### config.mk
export PLATFORM = ihp-sg13g2
export DESIGN_NAME = arb_rr_4
export DESIGN_NICKNAME = d
export VERILOG_FILES = /design/src/rtl/arb_pkg.sv /design/src/rtl/rr_pick4.sv /design/src/rtl/arb_rr_4.sv
export SDC_FILE = /design/constraint.sdc
export NUM_CORES = 1
export LEC_CHECK = 0
export BUFFER_PORTS_ARGS = -buffer_cell sg13g2_buf_2
export CAP_MARGIN = 10
export CORE_AREA = 25 25 88 91
export DETAILED_ROUTE_END_ITERATION = 10
export DIE_AREA = 0 0 113 116
export HOLD_SLACK_MARGIN = 0.06
export PLACE_DENSITY = 0.74
export REMOVE_ABC_BUFFERS = 1
export SYNTH_ARGS = -nofsm -noshare
export SYNTH_HDL_FRONTEND = slang
export SYNTH_HIERARCHICAL = 1
export SYNTH_SLANG_ARGS = --single-unit
export TNS_END_PERCENT = 20
### constraint.sdc
create_clock -name clock -period 1.77 [get_ports clock]
set_input_delay 0.354 -clock clock [delete_from_list [all_inputs] [get_ports clock]]
set_output_delay 0.354 -clock clock [all_outputs]
set_load 0.1 [all_outputs]
### src/rtl/arb_pkg.sv
// ----------------------------------------------------------------------------
// arb_pkg
//
// Purpose:
//    Shared definitions for the four-way round-robin arbiter: the encoding of
//    the arbiter state machine and the default grant hold limit.
//
// Ports:
//    none (package)
// ----------------------------------------------------------------------------
package arb_pkg;

    // IDLE means no grant is outstanding; GRANT means exactly one owner holds
    // the grant.
    typedef enum logic [0:0] {
        IDLE  = 1'b0,
        GRANT = 1'b1
    } arb_state_t;

    // Longest run of consecutive cycles one owner may keep the grant while
    // somebody else is waiting.
    localparam int DEFAULT_MAX_HOLD = 8;

endpackage : arb_pkg

### src/rtl/rr_pick4.sv
// ----------------------------------------------------------------------------
// rr_pick4
//
// Purpose:
//    Purely combinational round-robin selector for four requesters. Scans the
//    request vector starting at ptr_i and wrapping modulo 4, and returns the
//    first asserted request. One index may be masked out of the scan, which
//    the arbiter uses to skip the current owner when handing the grant over.
//
// Ports:
//    req_i       [3:0]  request vector, bit n belongs to requester n
//    ptr_i       [1:0]  index where the scan starts (highest priority)
//    excl_en_i          when 1, excl_idx_i is never selected
//    excl_idx_i  [1:0]  index to skip while excl_en_i is 1
//    found_o            1 when some eligible request was found
//    index_o     [1:0]  selected requester, meaningful only when found_o=1
// ----------------------------------------------------------------------------
module rr_pick4 (
    input  logic [3:0] req_i,
    input  logic [1:0] ptr_i,
    input  logic       excl_en_i,
    input  logic [1:0] excl_idx_i,
    output logic       found_o,
    output logic [1:0] index_o
);

    logic [1:0] candIdx;

    // Walk the four positions in priority order, starting at ptr_i. The
    // two-bit addition wraps naturally, which gives the modulo-4 rotation.
    // The first eligible hit wins; later hits are ignored because found_o is
    // already set. When nothing is found index_o simply echoes ptr_i so the
    // output is never left undriven.
    always_comb begin
        found_o = 1'b0;
        index_o = ptr_i;
        candIdx = ptr_i;
        for (int k = 0; k < 4; k++) begin
            candIdx = ptr_i + 2'(k);
            if (!found_o && req_i[candIdx] &&
                !(excl_en_i && (candIdx == excl_idx_i))) begin
                found_o = 1'b1;
                index_o = candIdx;
            end
        end
    end

endmodule : rr_pick4

### src/rtl/arb_rr_4.sv
// ----------------------------------------------------------------------------
// arb_rr_4
//
// Purpose:
//    Four-requester round-robin arbiter with a bounded hold time. A granted
//    requester keeps the grant while it keeps requesting, but once it has held
//    it for MAX_HOLD consecutive cycles and somebody else is waiting the grant
//    is taken away and passed on at the same edge. Releasing the request also
//    passes the grant on with no idle cycle in between. All outputs come
//    straight from flops, so there is no combinational path from req to g.
//
// Parameters:
//    MAX_HOLD           consecutive cycles one owner may hold while others
//                       wait (1..255)
//
// Ports:
//    clock              sole clock, rising edge
//    reset_b            synchronous active-low reset
//    req0..req3         level requests from requesters 0..3
//    g0..g3             registered one-hot (or all-zero) grant word
//    busy               registered, 1 whenever any grant is asserted
// ----------------------------------------------------------------------------
module arb_rr_4
    import arb_pkg::*;
#(
    parameter int MAX_HOLD = DEFAULT_MAX_HOLD
) (
    input  logic clock,
    input  logic reset_b,
    input  logic req0,
    input  logic req1,
    input  logic req2,
    input  logic req3,
    output logic g0,
    output logic g1,
    output logic g2,
    output logic g3,
    output logic busy
);

    // The hold counter must be able to reach MAX_HOLD itself, hence the +1.
    localparam int HCNT_W = (MAX_HOLD < 2) ? 1 : $clog2(MAX_HOLD + 1);
    localparam logic [HCNT_W-1:0] HOLD_LIMIT = HCNT_W'(MAX_HOLD);
    localparam logic [HCNT_W-1:0] HOLD_ONE   = HCNT_W'(1);

    arb_state_t        state_q;
    arb_state_t        state_d;
    logic [1:0]        ptr_q;
    logic [1:0]        ptr_d;
    logic [1:0]        owner_q;
    logic [1:0]        owner_d;
    logic [HCNT_W-1:0] hcnt_q;
    logic [HCNT_W-1:0] hcnt_d;
    logic [3:0]        grant_q;
    logic [3:0]        grant_d;
    logic              busy_q;
    logic              busy_d;

    logic [3:0]        reqVec;
    logic [3:0]        ownerMask;
    logic              ownerReq;
    logic              othersReq;
    logic              holdExpired;
    logic [1:0]        pickPtr;
    logic              pickExclEn;
    logic              pickFound;
    logic [1:0]        pickIndex;

    assign reqVec      = {req3, req2, req1, req0};
    assign ownerMask   = 4'b0001 << owner_q;
    assign ownerReq    = reqVec[owner_q];
    assign othersReq   = |(reqVec & ~ownerMask);
    assign holdExpired = (hcnt_q >= HOLD_LIMIT);

    // From IDLE the scan starts at the stored pointer and nobody is excluded.
    // While a grant is held the only reason to pick is a handover, which
    // always scans from the slot after the owner and skips the owner, so a
    // revoked owner cannot win its own handover.
    assign pickPtr    = (state_q == GRANT) ? (owner_q + 2'd1) : ptr_q;
    assign pickExclEn = (state_q == GRANT);

    rr_pick4 u_pick (
        .req_i      (reqVec),
        .ptr_i      (pickPtr),
        .excl_en_i  (pickExclEn),
        .excl_idx_i (owner_q),
        .found_o    (pickFound),
        .index_o    (pickIndex)
    );

    // Next-state decision for the arbiter.
    //
    // IDLE: any request starts a grant for the picked requester; the pointer
    // is left alone so the first arbitration after reset starts at 0.
    //
    // GRANT: the owner keeps the grant while it requests and either still has
    // hold budget or has nobody competing; the counter saturates at the limit
    // so an uncontested owner can hold indefinitely. Otherwise (release or
    // expired hold with a competitor) the pointer moves past the owner. When
    // there is a competitor the grant moves there at this very edge, giving
    // back-to-back grants without a gap; with no competitor the arbiter goes
    // idle.
    //
    // The registered grant word and busy flag are derived from the next state
    // so they appear one edge after the deciding request sample.
    always_comb begin
        state_d = state_q;
        ptr_d   = ptr_q;
        owner_d = owner_q;
        hcnt_d  = hcnt_q;

        case (state_q)
            IDLE: begin
                if (pickFound) begin
                    state_d = GRANT;
                    owner_d = pickIndex;
                    hcnt_d  = HOLD_ONE;
                end
            end
            GRANT: begin
                if (ownerReq && (!holdExpired || !othersReq)) begin
                    if (!holdExpired) begin
                        hcnt_d = hcnt_q + HOLD_ONE;
                    end
                end else begin
                    ptr_d = owner_q + 2'd1;
                    if (pickFound) begin
                        owner_d = pickIndex;
                        hcnt_d  = HOLD_ONE;
                    end else begin
                        state_d = IDLE;
                        hcnt_d  = '0;
                    end
                end
            end
            default: begin
                state_d = IDLE;
                hcnt_d  = '0;
            end
        endcase

        grant_d = (state_d == GRANT) ? (4'b0001 << owner_d) : 4'b0000;
        busy_d  = (state_d == GRANT);
    end

    // State machine and output registers. Reset is sampled on the clock edge
    // and clears everything, including any grant in flight, so a reset in the
    // middle of a grant drops the outputs at that same edge.
    always_ff @(posedge clock) begin
        if (!reset_b) begin
            state_q <= IDLE;
            ptr_q   <= 2'd0;
            owner_q <= 2'd0;
            hcnt_q  <= '0;
            grant_q <= 4'b0000;
            busy_q  <= 1'b0;
        end else begin
            state_q <= state_d;
            ptr_q   <= ptr_d;
            owner_q <= owner_d;
            hcnt_q  <= hcnt_d;
            grant_q <= grant_d;
            busy_q  <= busy_d;
        end
    end

    assign g0   = grant_q[0];
    assign g1   = grant_q[1];
    assign g2   = grant_q[2];
    assign g3   = grant_q[3];
    assign busy = busy_q;

endmodule : arb_rr_4

=== Yosys cells after proc, flatten, opt, wreduce, memory -nomap -nowiden ===
Index checks and enable logic that the tools add are counted.
W data, S select, Z words.

* Add/subtract/negate cells: 5
* Magnitude comparators: 6
* Equality and inequality tests: 6
* Mux-type cells: 29
* Reductions and logical operators: 26
* Bitwise logic cells: 4
* Shift-type cells: 2

{| class="wikitable"
|+ Operator list
! operator !! count
|-
| $lt A2 B3 Y1 const B || 5
|-
| $logic_and A1 B1 Y1 || 12
|-
| $mux W1 || 12
|-
| $mux W2 || 6
|-
| $mux W4 || 3
|-
| $bmux W1 S2 || 5
|-
| $logic_not A1 Y1 || 9
|-
| $eq A2 B2 Y1 || 4
|-
| $pmux W4 S2 || 1
|-
| $shl A1 B2 Y4 const A || 2
|-
| $reduce_and A2 Y1 || 3
|-
| $add A2 B1 Y2 const B || 2
|-
| $add A2 B2 Y2 const B || 2
|-
| $add A4 B1 Y4 const B || 1
|-
| $and A4 B4 Y4 || 1
|-
| $ge A4 B4 Y1 const B || 1
|-
| $not A4 Y4 || 1
|-
| $pmux W2 S2 || 1
|-
| $reduce_or A4 Y1 || 1
|-
| $ne A3 B3 Y1 const B || 1
|-
| $ne A2 B2 Y1 const B || 1
|-
| $not A1 Y1 || 2
|-
| $pmux W1 S2 || 1
|-
| $logic_or A1 B1 Y1 || 1
|}

* Flip-flop bits (word level): 13
* Logic and storage cells: 83
* Output and inout bits: 5

=== Longest topological paths before layout ===
Gate-level depths: netlist (run 1).

* Depth after elaboration: 23
* Depth in mapped cells: 12
* Depth with buffers taken out: 10

=== Cells and area by module ===
The synthesis (run 1) kept the hierarchy.

{| class="wikitable"
|+ By module, submodules not included
! module !! area an instance (sq um) !! cells an instance !! times used
|-
| arb_rr_4 || 1520.5 || 93 || 1
|-
| rr_pick4 || 339.2 || 28 || 1
|}

=== Worst setup path before layout (run 1) ===
Ideal clock, no wire load.

* Path kind: register to register
* From: reg, netlist name busy
* To: reg hcnt_q[2]
* Path buffers: 2
* Slack: -183 ps
* Cell stages (with the launch flop): 12
* Data arrival time: 1825 ps
* Library setup time: 128 ps
* Data required time: 1642 ps
* Period minus slack after synthesis: 1953 ps
* Cell sequence: dfrbpq_1 > buf_1 > nor2_1 > a21oi_1 > buf_16 > mux2_2 > o21ai_1 > nand4_1 > nor2_1 > and2_1 > o21ai_1 > o21ai_1

{| class="wikitable"
|+ RTL lines
! item !! RTL line !! RTL
|-
| to (signal assigned) || arb_rr_4.sv:161 || <nowiki>hcnt_q <= hcnt_d;</nowiki>
|-
| to (decl) || arb_rr_4.sv:52 || <nowiki>logic [HCNT_W-1:0] hcnt_q;</nowiki>
|}

=== Worst setup path in the final report (run 1) ===
* From: reg owner_q[0]
* To: reg grant_q[3]

* Cells in the longest elaborated chain, start to end: 23

{| class="wikitable"
|+ Ends and longest elaborated chain
! item !! RTL line !! RTL
|-
| from (decl) || arb_rr_4.sv:50 || <nowiki>logic [1:0] owner_q;</nowiki>
|-
| from (signal assigned) || arb_rr_4.sv:160 || <nowiki>owner_q <= owner_d;</nowiki>
|-
| $add A2 B1 Y2 (*) || arb_rr_4.sv:79 || <nowiki>assign pickPtr = (state_q == GRANT) ? (owner_q + 2'd1) : ptr_q;</nowiki>
|-
| $mux W2 (*) || arb_rr_4.sv:79 ||
|-
| net pickPtr[1] || arb_rr_4.sv:64 || <nowiki>logic [1:0] pickPtr;</nowiki>
|-
| parallel branches: the longest is 16 deep, another holds $add A2 B1 Y2 || n/a ||
|-
| $mux W2 (*) || rr_pick4.sv:40 || <nowiki>if (!found_o && req_i[candIdx] &&</nowiki>
|-
| net pickIndex[1] || arb_rr_4.sv:67 || <nowiki>logic [1:0] pickIndex;</nowiki>
|-
| $mux W2 (*) || arb_rr_4.sv:114, arb_rr_4.sv:127 ||
|-
| $mux W2 || arb_rr_4.sv:121 || <nowiki>if (ownerReq && (!holdExpired || !othersReq)) begin</nowiki>
|-
| $pmux W2 S2 (*) || arb_rr_4.sv:112 || <nowiki>case (state_q)</nowiki>
|-
| $shl A1 B2 Y4 (*) || arb_rr_4.sv:142 || <nowiki>grant_d = (state_d == GRANT) ? (4'b0001 << owner_d) : 4'b0000;</nowiki>
|-
| to (signal assigned) || arb_rr_4.sv:162 || <nowiki>grant_q <= grant_d;</nowiki>
|-
| to (decl) || arb_rr_4.sv:54 || <nowiki>logic [3:0] grant_q;</nowiki>
|}

Mark *: on every way through the listed nets, which the timed path passes. The select of a mux whose other input is x is not followed.
A chain may end at the register's enable or synchronous reset.

==> flow_summary.rst, run 1 <==
.. list-table::
   :header-rows: 1

   * - Metric
     - Value
   * - I/O pin cnt
     - 11
   * - Final setup viols
     - 0
   * - Depth of the worst register-to-register path
     - 11
   * - Synth area leaders
     - sg13g2_dfrbpq_1 (34%), sg13g2_o21ai_1 (7.3%), sg13g2_mux2_1 (5.9%), sg13g2_buf_16 (4.9%), sg13g2_and2_1 (4.4%)
   * - # diodes
     - 0
   * - Area share of the largest cell type after synthesis
     - 34.2%
   * - Yosys top cell by area
     - sg13g2_dfrbpq_1
   * - Fin crit period
     - 1.64 ns
   * - Overall via count from detail_route
     - 937
   * - CTS tree
     - built
   * - Slew of the pin with the lowest slew margin
     - 0.215 ns
   * - Clock-pin slew of the registers on the worst-case setup and hold paths
     - 0.07 ns
   * - Total global routing track utilization
     - 3.38%
   * - Setup Skew
     - 0.00429 ns
   * - Routed length on Metal4
     - 81 um
   * - Post-detailed-routing wire length
     - 3.15 mm
   * - Routed Metal2 length
     - 1.70 mm
   * - Critical-path cell list
     - xnor2_1, a21oi_1, buf_4, xnor2_1, o21ai_1, a221oi_1, xor2_1, nand2_1, nor2_1, o21ai_1, o21ai_1
   * - Die ar.
     - 0.0131 mm2
   * - Final sum of negative setup slack
     - 0 ns
   * - Die outline height
     - 116 um
   * - Max-cap violations
     - 0
   * - Endpoint of the worst hold-timing path
     - hcnt_q[0]
   * - FF+latch count, synth
     - 13
   * - Standard cell core area
     - 0.00401 mm2
   * - Total leakage power
     - 126 nW
   * - VDD IR max
     - 2.49 mV
   * - Number of cells on the worst hold path
     - 1
   * - Total chip power
     - 1.31 mW
   * - Max-slew headroom
     - 91.4%
   * - Drt drc
     - 0
   * - Category of the most critical setup path
     - reg2reg
   * - Crit-path most repeated cell
     - sg13g2_o21ai_1
   * - Tapcells
     - 0
   * - Final-stage net count
     - 166
   * - Kind of cell adding the most delay to the critical path
     - compound AO/OA/AOI/OAI gates
   * - Switching part of the total
     - 37.8%
   * - Remaining Overflow, GRT
     - 0
   * - Per-instance average area after synthesis
     - 15.4 um2
   * - Internal power contribution
     - 0.816 mW
   * - Logic gate share of total power
     - 52.6%
   * - Die outline width
     - 113 um
   * - Synthesis-to-finish area growth
     - 11.2%
   * - Total of buffers placed on input and output ports
     - 10
   * - Sequential fraction of the synthesis area
     - 34.2%
   * - Gate Count Post-Synth
     - 121
   * - Count of clock tree sinks
     - 13
   * - Via-per-instance ratio
     - 5.89
   * - Root cell of the clock tree
     - sg13g2_buf_2
   * - Buffers & Inverters on Critical Path
     - 1
   * - Routed length per placed instance
     - 19.8 um
   * - Tightest Hold Check Type
     - reg2reg
   * - Pins over their fanout limit
     - 0
   * - Fmax achieved
     - 610 MHz
   * - Iteration-0 DRC Markers
     - 67
   * - Required arrival time at the worst endpoint
     - 1.82 ns
   * - Period Utilization, post-route
     - 92.6%
   * - Metal3 layer wire length in the routed design
     - 1.37 mm
   * - Number of global-route vias before repair
     - 898
   * - H-tree levels
     - 1
   * - Count of unique library cells instantiated by Yosys
     - 28
   * - R2R setup slack
     - 0.13 ns
   * - Most common cell after layout, fill and taps aside
     - sg13g2_buf_1
   * - Cell row count
     - 17
   * - Maximum fanout encountered on the critical timing path
     - 7
   * - Latest clock arrival within the worst-skew pair
     - 0.17 ns
   * - Highest-count cells in the layout ignoring fill and taps
     - sg13g2_buf_1 (16), sg13g2_o21ai_1 (15), sg13g2_tiehi (13), sg13g2_buf_2 (13), sg13g2_nor2_1 (11)
   * - Final weighted congestion in routability-driven placement
     - 0.498
   * - Source of the worst hold timing path
     - hcnt_q[3]
   * - YS warnings
     - 4
   * - Final hold violation count
     - 0
   * - Largest net degree at the start of global routing
     - 9
   * - Starting density of the core
     - 46.4%
   * - Half-perimeter wire length after placement
     - 2.47 mm
   * - Part of the power in the clock network
     - 7.1%
   * - Maximum single-stage delay on the critical path
     - 0.22 ns
   * - Library cell contributing the largest single delay on the critical path
     - sg13g2_dfrbpq_2
   * - Arr. time, crit path
     - 1.69 ns
   * - Wire length of the first global-routing pass
     - 5.10 mm
   * - Initial antenna violation count
     - 0
   * - Netlist area before placement
     - 0.00186 mm2
   * - Primary FF master, synth
     - sg13g2_dfrbpq_1
   * - Outcome
     - finished, final reports clean
   * - Number of nets with antenna violations after routing
     - 0
   * - PwrDens
     - 634 mW/mm2
   * - Share of final-layout standard cells stronger than drive strength 1
     - 15.7%
   * - Number of max-slew violations in the final report
     - 0
   * - Number of iterations in the first detailed-routing pass
     - 4
   * - FF-to-FF End
     - grant_q[3]
   * - CP Capture Type
     - flip-flop
   * - CP Depth
     - 11
   * - CTS max path bufs
     - 2
   * - Critical path startpoint category
     - flip-flop
   * - Net Sw Power
     - 0.496 mW
   * - Reg-to-Reg Start
     - owner_q[0]
   * - Sequential cell fraction of total power
     - 40.3%
   * - Inserted Clock Buffers
     - 3
==> what timing repair did <==
action | CTS | global route
hold buffers | 0 | 0
gates resized for setup | 0 | 4
setup endpoints to repair | 0 | 10
hold endpoints to repair | 0 | 0
setup buffers | 0 | 8
==> metrics by stage <==
step / instances / worst slack [ns] / cell area [um2] / util (%) / hold WS, ns
floorplan: 127 / -0.260 / 1790 / - / 0.258
global placement: 147 / 0.143 / 1960 / 48.9 / 0.274
detailed placement: 147 / 0.0701 / 1960 / 48.9 / 0.274
CTS: 151 / 0.0425 / 1990 / 49.7 / 0.295
global route: 159 / -0.0212 / 2070 / 51.6 / 0.304
finish: 159 / 0.130 / 2070 / 51.6 / 0.289
==> cells in the mapped netlist (2+ instances only) <==
| cell type | instances |
|---|---|
| sg13g2_xor2_1 | 2 |
| sg13g2_and2_1 | 9 |
| sg13g2_nor3_1 | 3 |
| sg13g2_buf_8 | 2 |
| sg13g2_dfrbpq_1 | 13 |
| sg13g2_o21ai_1 | 15 |
| sg13g2_nand2b_1 | 6 |
| sg13g2_nor4_1 | 3 |
| sg13g2_mux2_2 | 4 |
| sg13g2_a22oi_1 | 3 |
| sg13g2_mux2_1 | 6 |
| sg13g2_nor4_2 | 2 |
| sg13g2_xnor2_1 | 2 |
| sg13g2_buf_1 | 2 |
| sg13g2_buf_16 | 2 |
| sg13g2_a21oi_1 | 5 |
| sg13g2_a221oi_1 | 3 |
| sg13g2_nand3_1 | 3 |
| sg13g2_or2_1 | 2 |
| sg13g2_nand4_1 | 2 |
| sg13g2_nor2_1 | 11 |
| sg13g2_inv_1 | 8 |
| sg13g2_nand2_1 | 8 |
==> layout make-up <==
cell class / count / area (um2)
Clock buffer: 3 / 27.2
Multi-Input combinational cell: 93 / 1020
Inverter: 8 / 43.5
Tie cell: 13 / 94.3
Sequential cell: 13 / 642
Fill cell: 257 / 1940
Clock inverter: 1 / 5.44
Timing Repair Buffer: 28 / 236
==> registers in the layout (all words and copies together), names as in the netlist <==
register / count
busy: 1
grant_q: 4
hcnt_q: 4
owner_q: 2
ptr_q: 2
==> cell families after synthesis <==
| group | synth area share (%) |
|---|---|
| compound gates | 13.8 |
| flops | 34.2 |
| other cells | 0.390 |
| simple gates | 25.7 |
| buf+inv | 10.5 |
| xor+xnor | 3.12 |
| mux | 12.2 |
==> how the worst max path moves through the flow <==
| stage | startpoint | end | slack, ns |
|---|---|---|---|
| floorplan | busy | hcnt_q[2] | -0.26 |
| global placement | owner_q[1] | owner_q[0] | 0.14 |
| detailed placement | owner_q[1] | owner_q[1] | 0.07 |
| CTS | owner_q[1] | hcnt_q[2] | 0.04 |
| global route | owner_q[0] | grant_q[3] | -0.02 |
| finish | owner_q[0] | grant_q[3] | 0.13 |
==> power by group through the flow <==
| stage | clock network (mW) | registers (mW) | logic, mW |
|---|---|---|---|
| after floorplan | 0 | 0.671 | 0.363 |
| after global placement | 0 | 0.535 | 0.622 |
| after detailed placement | 0 | 0.537 | 0.635 |
| after CTS | 0.0992 | 0.528 | 0.638 |
| after global routing | 0.110 | 0.532 | 0.754 |
| final | 0.0929 | 0.529 | 0.691 |
==> routing by layer <==
layer	up-vias	part of all wire (%)	global-route usage, %
Metal3	26	43	5.15
Metal4	0	2.6	0
Metal2	416	54	8.72
Metal1	495	-	-
Metal5	-	0	0
(Power assumes the default switching activity.)
==> run 2: changes to the inputs <==
CTS_BUF_LIST = sg13g2_buf_4 sg13g2_buf_8   (was unset)
PLACE_DENSITY = 0.71   (was 0.74)
clock period = 2 ns   (was 1.77 ns; I/O delays follow)
==> run 2 against run 1 <==
Effect of this change:
- count of clock-buffer cells in the layout stayed put
- non-clock buffer count is 8 lower
- clock power is 17% higher
- routed wire length is 3.3% lower
- maximum frequency is 5.4% lower
- via count is 3.1% lower
- final cell count is 5.0% lower
- first-iteration DRC count is 54% higher
- total power is 12% lower
==> flow_summary.rst, run 2 (same netlist as run 1, synthesis figures left out) <==
.. list-table::
   :header-rows: 1

   * - Metric
     - Value
   * - Outcome
     - finished, final reports clean
   * - Highest-count cells in the layout ignoring fill and taps
     - sg13g2_o21ai_1 (15), sg13g2_dfrbpq_1 (13), sg13g2_tiehi (13)
   * - Tightest Hold Check Type
     - reg2reg
   * - Cell row count
     - 17
   * - Fin util
     - 50.4%
   * - Required arrival time at the worst endpoint
     - 2.04 ns
   * - Drt drc
     - 0
   * - Final hold violation count
     - 0
   * - Part of the power in the clock network
     - 9.4%
   * - Largest registers in the final layout
     - grant_q: 4 flops, hcnt_q: 4 flops
   * - Most common cell after layout, fill and taps aside
     - sg13g2_o21ai_1
   * - Fin crit period
     - 1.73 ns
   * - Sequential cell area
     - 637 um2
   * - Category of the most critical setup path
     - reg2reg
   * - Latest clock arrival within the worst-skew pair
     - 0.17 ns
   * - Via-per-instance ratio
     - 6.01
   * - Share of final-layout standard cells stronger than drive strength 1
     - 14.6%
   * - Period Utilization, post-route
     - 86.7%
   * - Net Sw Power
     - 0.432 mW
   * - Max-slew headroom
     - 87.2%
   * - CP Capture Type
     - flip-flop
   * - Peak-usage layer in the global routing report
     - Metal2
   * - Depth of the worst register-to-register path
     - 10
   * - Number of nets with antenna violations after routing
     - 0
   * - Metal2 capacity usage during global routing
     - 8.61%
   * - Standard cell core area
     - 0.00401 mm2
   * - VDD IR max
     - 4.83 mV
   * - Grt Metal3 use
     - 4.79%
   * - Tapcells
     - 0
   * - Final-stage net count
     - 158
   * - Root cell of the clock tree
     - sg13g2_buf_4
   * - Crit-path most repeated cell
     - sg13g2_o21ai_1
   * - Reg-to-Reg Start
     - owner_q[0]
   * - Wire length of the first global-routing pass
     - 4.92 mm
   * - Critical-path cell list
     - xnor2_1, a21oi_2, xnor2_1, o21ai_1, a221oi_1, xor2_1, nand2_1, nor2_1, o21ai_1, o21ai_1
   * - R2R setup slack
     - 0.27 ns
   * - Endpoint of the worst hold-timing path
     - hcnt_q[0]
   * - Die ar.
     - 0.0131 mm2
   * - Setup Skew
     - 0.00172 ns
   * - Total global routing track utilization
     - 3.26%
   * - Starting density of the core
     - 46.4%
   * - Post-detailed-routing wire length
     - 3.05 mm
   * - Kind of cell adding the most delay to the critical path
     - compound AO/OA/AOI/OAI gates
   * - H-tree levels
     - 1
   * - Maximum single-stage delay on the critical path
     - 0.25 ns
   * - Maximum fanout encountered on the critical timing path
     - 7
   * - Total chip power
     - 1.15 mW
   * - I/O pin cnt
     - 11
   * - Initial antenna violation count
     - 0
   * - Critical path startpoint category
     - flip-flop
   * - # diodes
     - 0
   * - Switching part of the total
     - 37.4%
   * - Fill count
     - 239
   * - Clock-pin slew of the registers on the worst-case setup and hold paths
     - 0.05 ns
   * - Routed length per placed instance
     - 20.2 um
   * - Final setup viols
     - 0
   * - Max-cap violations
     - 0
   * - Logic gate share of total power
     - 50.0%
   * - Source of the worst hold timing path
     - hcnt_q[3]
   * - Buffers & Inverters on Critical Path
     - 0
   * - Number of iterations in the first detailed-routing pass
     - 4
   * - Fraction of Metal4 tracks used by global routing
     - 0%
   * - Number of max-slew violations in the final report
     - 0
   * - Largest net degree at the start of global routing
     - 9
   * - PwrDens
     - 572 mW/mm2
   * - Pins over their fanout limit
     - 0
   * - RSZ-0062 raised after global routing
     - false
   * - Number of cells on the worst hold path
     - 1
   * - Count of clock tree sinks
     - 13
   * - Inserted Clock Buffers
     - 3
   * - Total of buffers placed on input and output ports
     - 10
   * - Library cell contributing the largest single delay on the critical path
     - sg13g2_dfrbpq_1
   * - Die outline width
     - 113 um
   * - Iteration-0 DRC Markers
     - 103
   * - Arr. time, crit path
     - 1.78 ns
   * - Sequential cell fraction of total power
     - 40.5%
   * - FF-to-FF End
     - grant_q[3]
   * - Slew of the pin with the lowest slew margin
     - 0.322 ns
   * - Internal power contribution
     - 0.723 mW
   * - Remaining Overflow, GRT
     - 0
   * - Total leakage power
     - 132 nW
   * - Synthesis-to-finish area growth
     - 8.59%
   * - Die outline height
     - 116 um
   * - Fmax achieved
     - 577 MHz
   * - CTS max path bufs
     - 2
   * - Final weighted congestion in routability-driven placement
     - 0.502
   * - Total area of multi-input combinational cells
     - 0.00103 mm2
   * - Overall via count from detail_route
     - 908
   * - Number of global-route vias before repair
     - 834
   * - Half-perimeter wire length after placement
     - 2.41 mm
   * - CTS tree
     - built
==> run 2: cell count changes in the layout (fill, tap and decap cells not counted), sizes merged <==
cell | before | now
buf | 31 | 23
==> run 2: repair_timing <==
| action | 4_1_cts | 5_1_grt |
|---|---|---|
| hold buffers | 0 | 0 |
| setup buffers | 0 | 3 |
| endpoints found under the setup margin | 0 | 9 |
| gates resized for setup | 0 | 1 |
==> run 2: worst max path at each step <==
| stage | end | startpoint | slack (ns) | cells past startpoint |
|---|---|---|---|---|
| 6_report | grant_q[3] | owner_q[0] | 0.27 | 10 |
| 5_1_grt | grant_q[3] | owner_q[0] | 0.06 | 10 |
| 4_1_cts | hcnt_q[2] | owner_q[0] | 0.13 | 9 |
| 3_5_place_dp | hcnt_q[2] | owner_q[0] | 0.14 | 9 |
| 3_3_place_gp | hcnt_q[2] | owner_q[0] | 0.25 | 9 |
| 2_1_floorplan | hcnt_q[2] | busy | -0.03 | 8 |
==> run 2: area by class of cell <==
cell class / instances / area share (%)
Tie cell: 13 / 4.67
Timing Repair Buffer: 20 / 8.45
Clock buffer: 3 / 2.16
Multi-Input combinational cell: 93 / 50.8
Inverter: 8 / 2.16
Clock inverter: 1 / 0.270
Sequential cell: 13 / 31.5
==> run 2: worst reg2reg max path: stages (launching register included) <==
cell             delay (ns)
sg13g2_dfrbpq_1        0.25
sg13g2_xnor2_1         0.14
sg13g2_a21oi_2         0.19
sg13g2_xnor2_1         0.18
sg13g2_o21ai_1         0.14
sg13g2_a221oi_1        0.21
sg13g2_xor2_1          0.20
sg13g2_nand2_1         0.11
sg13g2_nor2_1          0.08
sg13g2_o21ai_1         0.06
sg13g2_o21ai_1         0.05
==> run 2: stage by stage <==
step,hold slack (ns),area [um2],TNS (ns),setup WS (ns),instances
after floorplan,0.258,1790,-0.0711,-0.0296,127
after global placement,0.281,1940,0,0.254,144
after detailed placement,0.289,1940,0,0.142,144
after CTS,0.302,1980,0,0.126,148
after global routing,0.316,2020,0,0.0561,151
final,0.303,2020,0,0.266,151
==> run 2: power groups by stage <==
stage	clock, mW	combinational (mW)	sequential (mW)
floorplan	0	0.321	0.594
global placement	0	0.547	0.472
detailed placement	0	0.557	0.473
CTS	0.114	0.559	0.468
global route	0.126	0.632	0.473
finish	0.109	0.578	0.468
==> run 2: per-layer routing <==
metal   vias to the layer above  part of all wire, %  wire length, um
Metal3                       28                   42             1290
Metal1                      478                    -                -
Metal4                        0                  2.7               82
Metal2                      402                   55             1680
Metal5                        -                    0                0
==> run 3: changes to the inputs <==
CTS_CLUSTER_DIAMETER = 150   (was unset)
SETUP_SLACK_MARGIN = 0.5   (was unset)
==> run 3 against run 2 <==
Effect of this change:
- maximum frequency is 0.70% higher
- clock skew is 0.00086 ns lower
- highest routed layer unchanged
- worst setup slack better by 0.012 ns
- sequential power hardly changed
- register-to-register slack hardly changed
==> flow_summary.rst, run 3 (same netlist as run 1, synthesis figures left out) <==
.. list-table::
   :header-rows: 1

   * - Metric
     - Value
   * - Synthesis-to-finish area growth
     - 18.7%
   * - Post-detailed-routing wire length
     - 3.51 mm
   * - Setup Skew
     - 0.000859 ns
   * - Tightest Hold Check Type
     - reg2reg
   * - Largest net degree at the start of global routing
     - 9
   * - Placed Instances
     - 144
   * - Die outline height
     - 116 um
   * - Max-slew headroom
     - 86.9%
   * - Highest-count cells in the layout ignoring fill and taps
     - sg13g2_buf_1 (32), sg13g2_o21ai_1 (15), sg13g2_tiehi (13)
   * - Period Utilization, post-route
     - 86.1%
   * - Arr. time, crit path
     - 1.78 ns
   * - Internal power contribution
     - 0.819 mW
   * - Final setup viols
     - 0
   * - Iteration-0 DRC Markers
     - 87
   * - VDD IR max
     - 4.85 mV
   * - Die ar.
     - 0.0131 mm2
   * - Half-perimeter wire length after placement
     - 2.41 mm
   * - Number of hold-repair buffers added at the cts stage
     - 0
   * - Total leakage power
     - 123 nW
   * - Count of clock tree sinks
     - 13
   * - Number of iterations in the first detailed-routing pass
     - 4
   * - Most common cell after layout, fill and taps aside
     - sg13g2_buf_1
   * - Share of final-layout standard cells stronger than drive strength 1
     - 16.0%
   * - Outcome
     - finished, final reports clean
   * - Logic gate share of total power
     - 56.1%
   * - Latest clock arrival within the worst-skew pair
     - 0.17 ns
   * - Initial antenna violation count
     - 0
   * - Sequential cell fraction of total power
     - 35.6%
   * - Total global routing track utilization
     - 3.73%
   * - Part of the power in the clock network
     - 8.3%
   * - Total of buffers placed on input and output ports
     - 10
   * - CTS tree
     - built
   * - Tapcells
     - 0
   * - Max-cap violations
     - 0
   * - Fmax achieved
     - 581 MHz
   * - Via-per-instance ratio
     - 5.83
   * - PwrDens
     - 595 mW/mm2
   * - Overall via count from detail_route
     - 1,020
   * - Net Sw Power
     - 0.495 mW
   * - Final instance area
     - 0.00221 mm2
   * - Die outline width
     - 113 um
   * - Fin crit period
     - 1.72 ns
   * - Standard cell core area
     - 0.00401 mm2
   * - RSZ-0062 raised after global routing
     - true
   * - Final sum of negative setup slack
     - 0 ns
   * - Wire length of the first global-routing pass
     - 5.58 mm
   * - Tightest hold margin
     - 0.306 ns
   * - Switching part of the total
     - 37.7%
   * - Root cell of the clock tree
     - sg13g2_buf_4
   * - H-tree levels
     - 1
   * - Final hold violation count
     - 0
   * - Starting density of the core
     - 46.4%
   * - Required arrival time at the worst endpoint
     - 2.06 ns
   * - CP Capture Type
     - flip-flop
   * - Maximum fanout encountered on the critical timing path
     - 7
   * - Final weighted congestion in routability-driven placement
     - 0.502
   * - # diodes
     - 0
   * - Post-place instance area
     - 0.00194 mm2
   * - Largest registers in the final layout
     - grant_q: 4 flops, hcnt_q: 4 flops
   * - Clock-pin slew of the registers on the worst-case setup and hold paths
     - 0.05 ns
   * - Final-stage net count
     - 182
   * - Pins over their fanout limit
     - 0
   * - Cell row count
     - 17
   * - Drt drc
     - 0
   * - Total chip power
     - 1.31 mW
   * - Non-filler cells in the finished layout
     - 175
   * - Category of the most critical setup path
     - reg2reg
   * - Slew of the pin with the lowest slew margin
     - 0.328 ns
   * - Critical path startpoint category
     - flip-flop
   * - I/O pin cnt
     - 11
   * - Remaining Overflow, GRT
     - 0
   * - Inserted Clock Buffers
     - 3
   * - Number of global-route vias before repair
     - 938
   * - CTS max path bufs
     - 2
   * - Number of nets with antenna violations after routing
     - 0
   * - Routed length per placed instance
     - 20.0 um
   * - Number of max-slew violations in the final report
     - 0
run 3: cell count changes in the layout (fill, tap and decap cells not counted), sizes merged:
cell | before | now
buf | 23 | 47
run 3: power groups by stage:
stage	registers, mW	clock network, mW	logic [mW]
2_1_floorplan	0.594	0	0.321
3_3_place_gp	0.472	0	0.547
3_5_place_dp	0.473	0	0.557
4_1_cts	0.469	0.114	0.683
5_1_grt	0.473	0.126	0.799
6_report	0.468	0.109	0.738
run 3: per-layer routing:
| metal | vias to the layer above | global-route usage (%) | routed length (um) |
|---|---|---|---|
| Metal3 | 44 | 5.01 | 1370 |
| Metal4 | 0 | 0.422 | 278 |
| Metal5 | - | 0 | 0 |
| Metal1 | 527 | - | - |
| Metal2 | 449 | 10.0 | 1860 |
run 3: path summary, 6_finish.rpt:
| path | slack, ns | startpoint | depth (start not counted) | endpoint |
|---|---|---|---|---|
| setup / recovery | 0.28 | owner_q[0] | 10 | owner_q[1] |
| hold / removal | 0.31 | hcnt_q[3] | 1 | hcnt_q[0] |
| hold reg to reg | 0.31 | hcnt_q[3] | 1 | hcnt_q[0] |
| setup reg to reg | 0.28 | owner_q[0] | 10 | owner_q[1] |
run 3: through the flow:
step | util, % | worst slack [ns]
final | 55.1 | 0.278
after global routing | 55.1 | 0.143
after CTS | 54.4 | 0.461
after detailed placement | 48.3 | 0.142
after global placement | 48.3 | 0.254
after floorplan | - | -0.0296
run 3: critical path: stages, from the launching register on:
cell             delay [ns]
sg13g2_dfrbpq_2        0.21
sg13g2_xnor2_1         0.15
sg13g2_a21oi_2         0.16
sg13g2_buf_1           0.11
sg13g2_mux2_2          0.14
sg13g2_o21ai_1         0.09
sg13g2_a221oi_1        0.22
sg13g2_xor2_1          0.24
sg13g2_buf_1           0.12
sg13g2_and2_1          0.09
sg13g2_mux2_1          0.09
run 3: repair_timing:
| action | 4_1_cts | 5_1_grt |
|---|---|---|
| setup buffers | 24 | 3 |
| endpoints found under the setup margin | 11 | 12 |
| resized for setup | 5 | 2 |
| pin swaps | 11 | 9 |
run 3: layout make-up:
type,count,area [um2]
Multi-Input combinational cell,93,1030
Timing Repair Buffer,44,347
Sequential cell,13,642
Clock inverter,1,5.44
Fill cell,224,1800
Tie cell,13,94.3
Inverter,8,43.5
Clock buffer,3,43.5
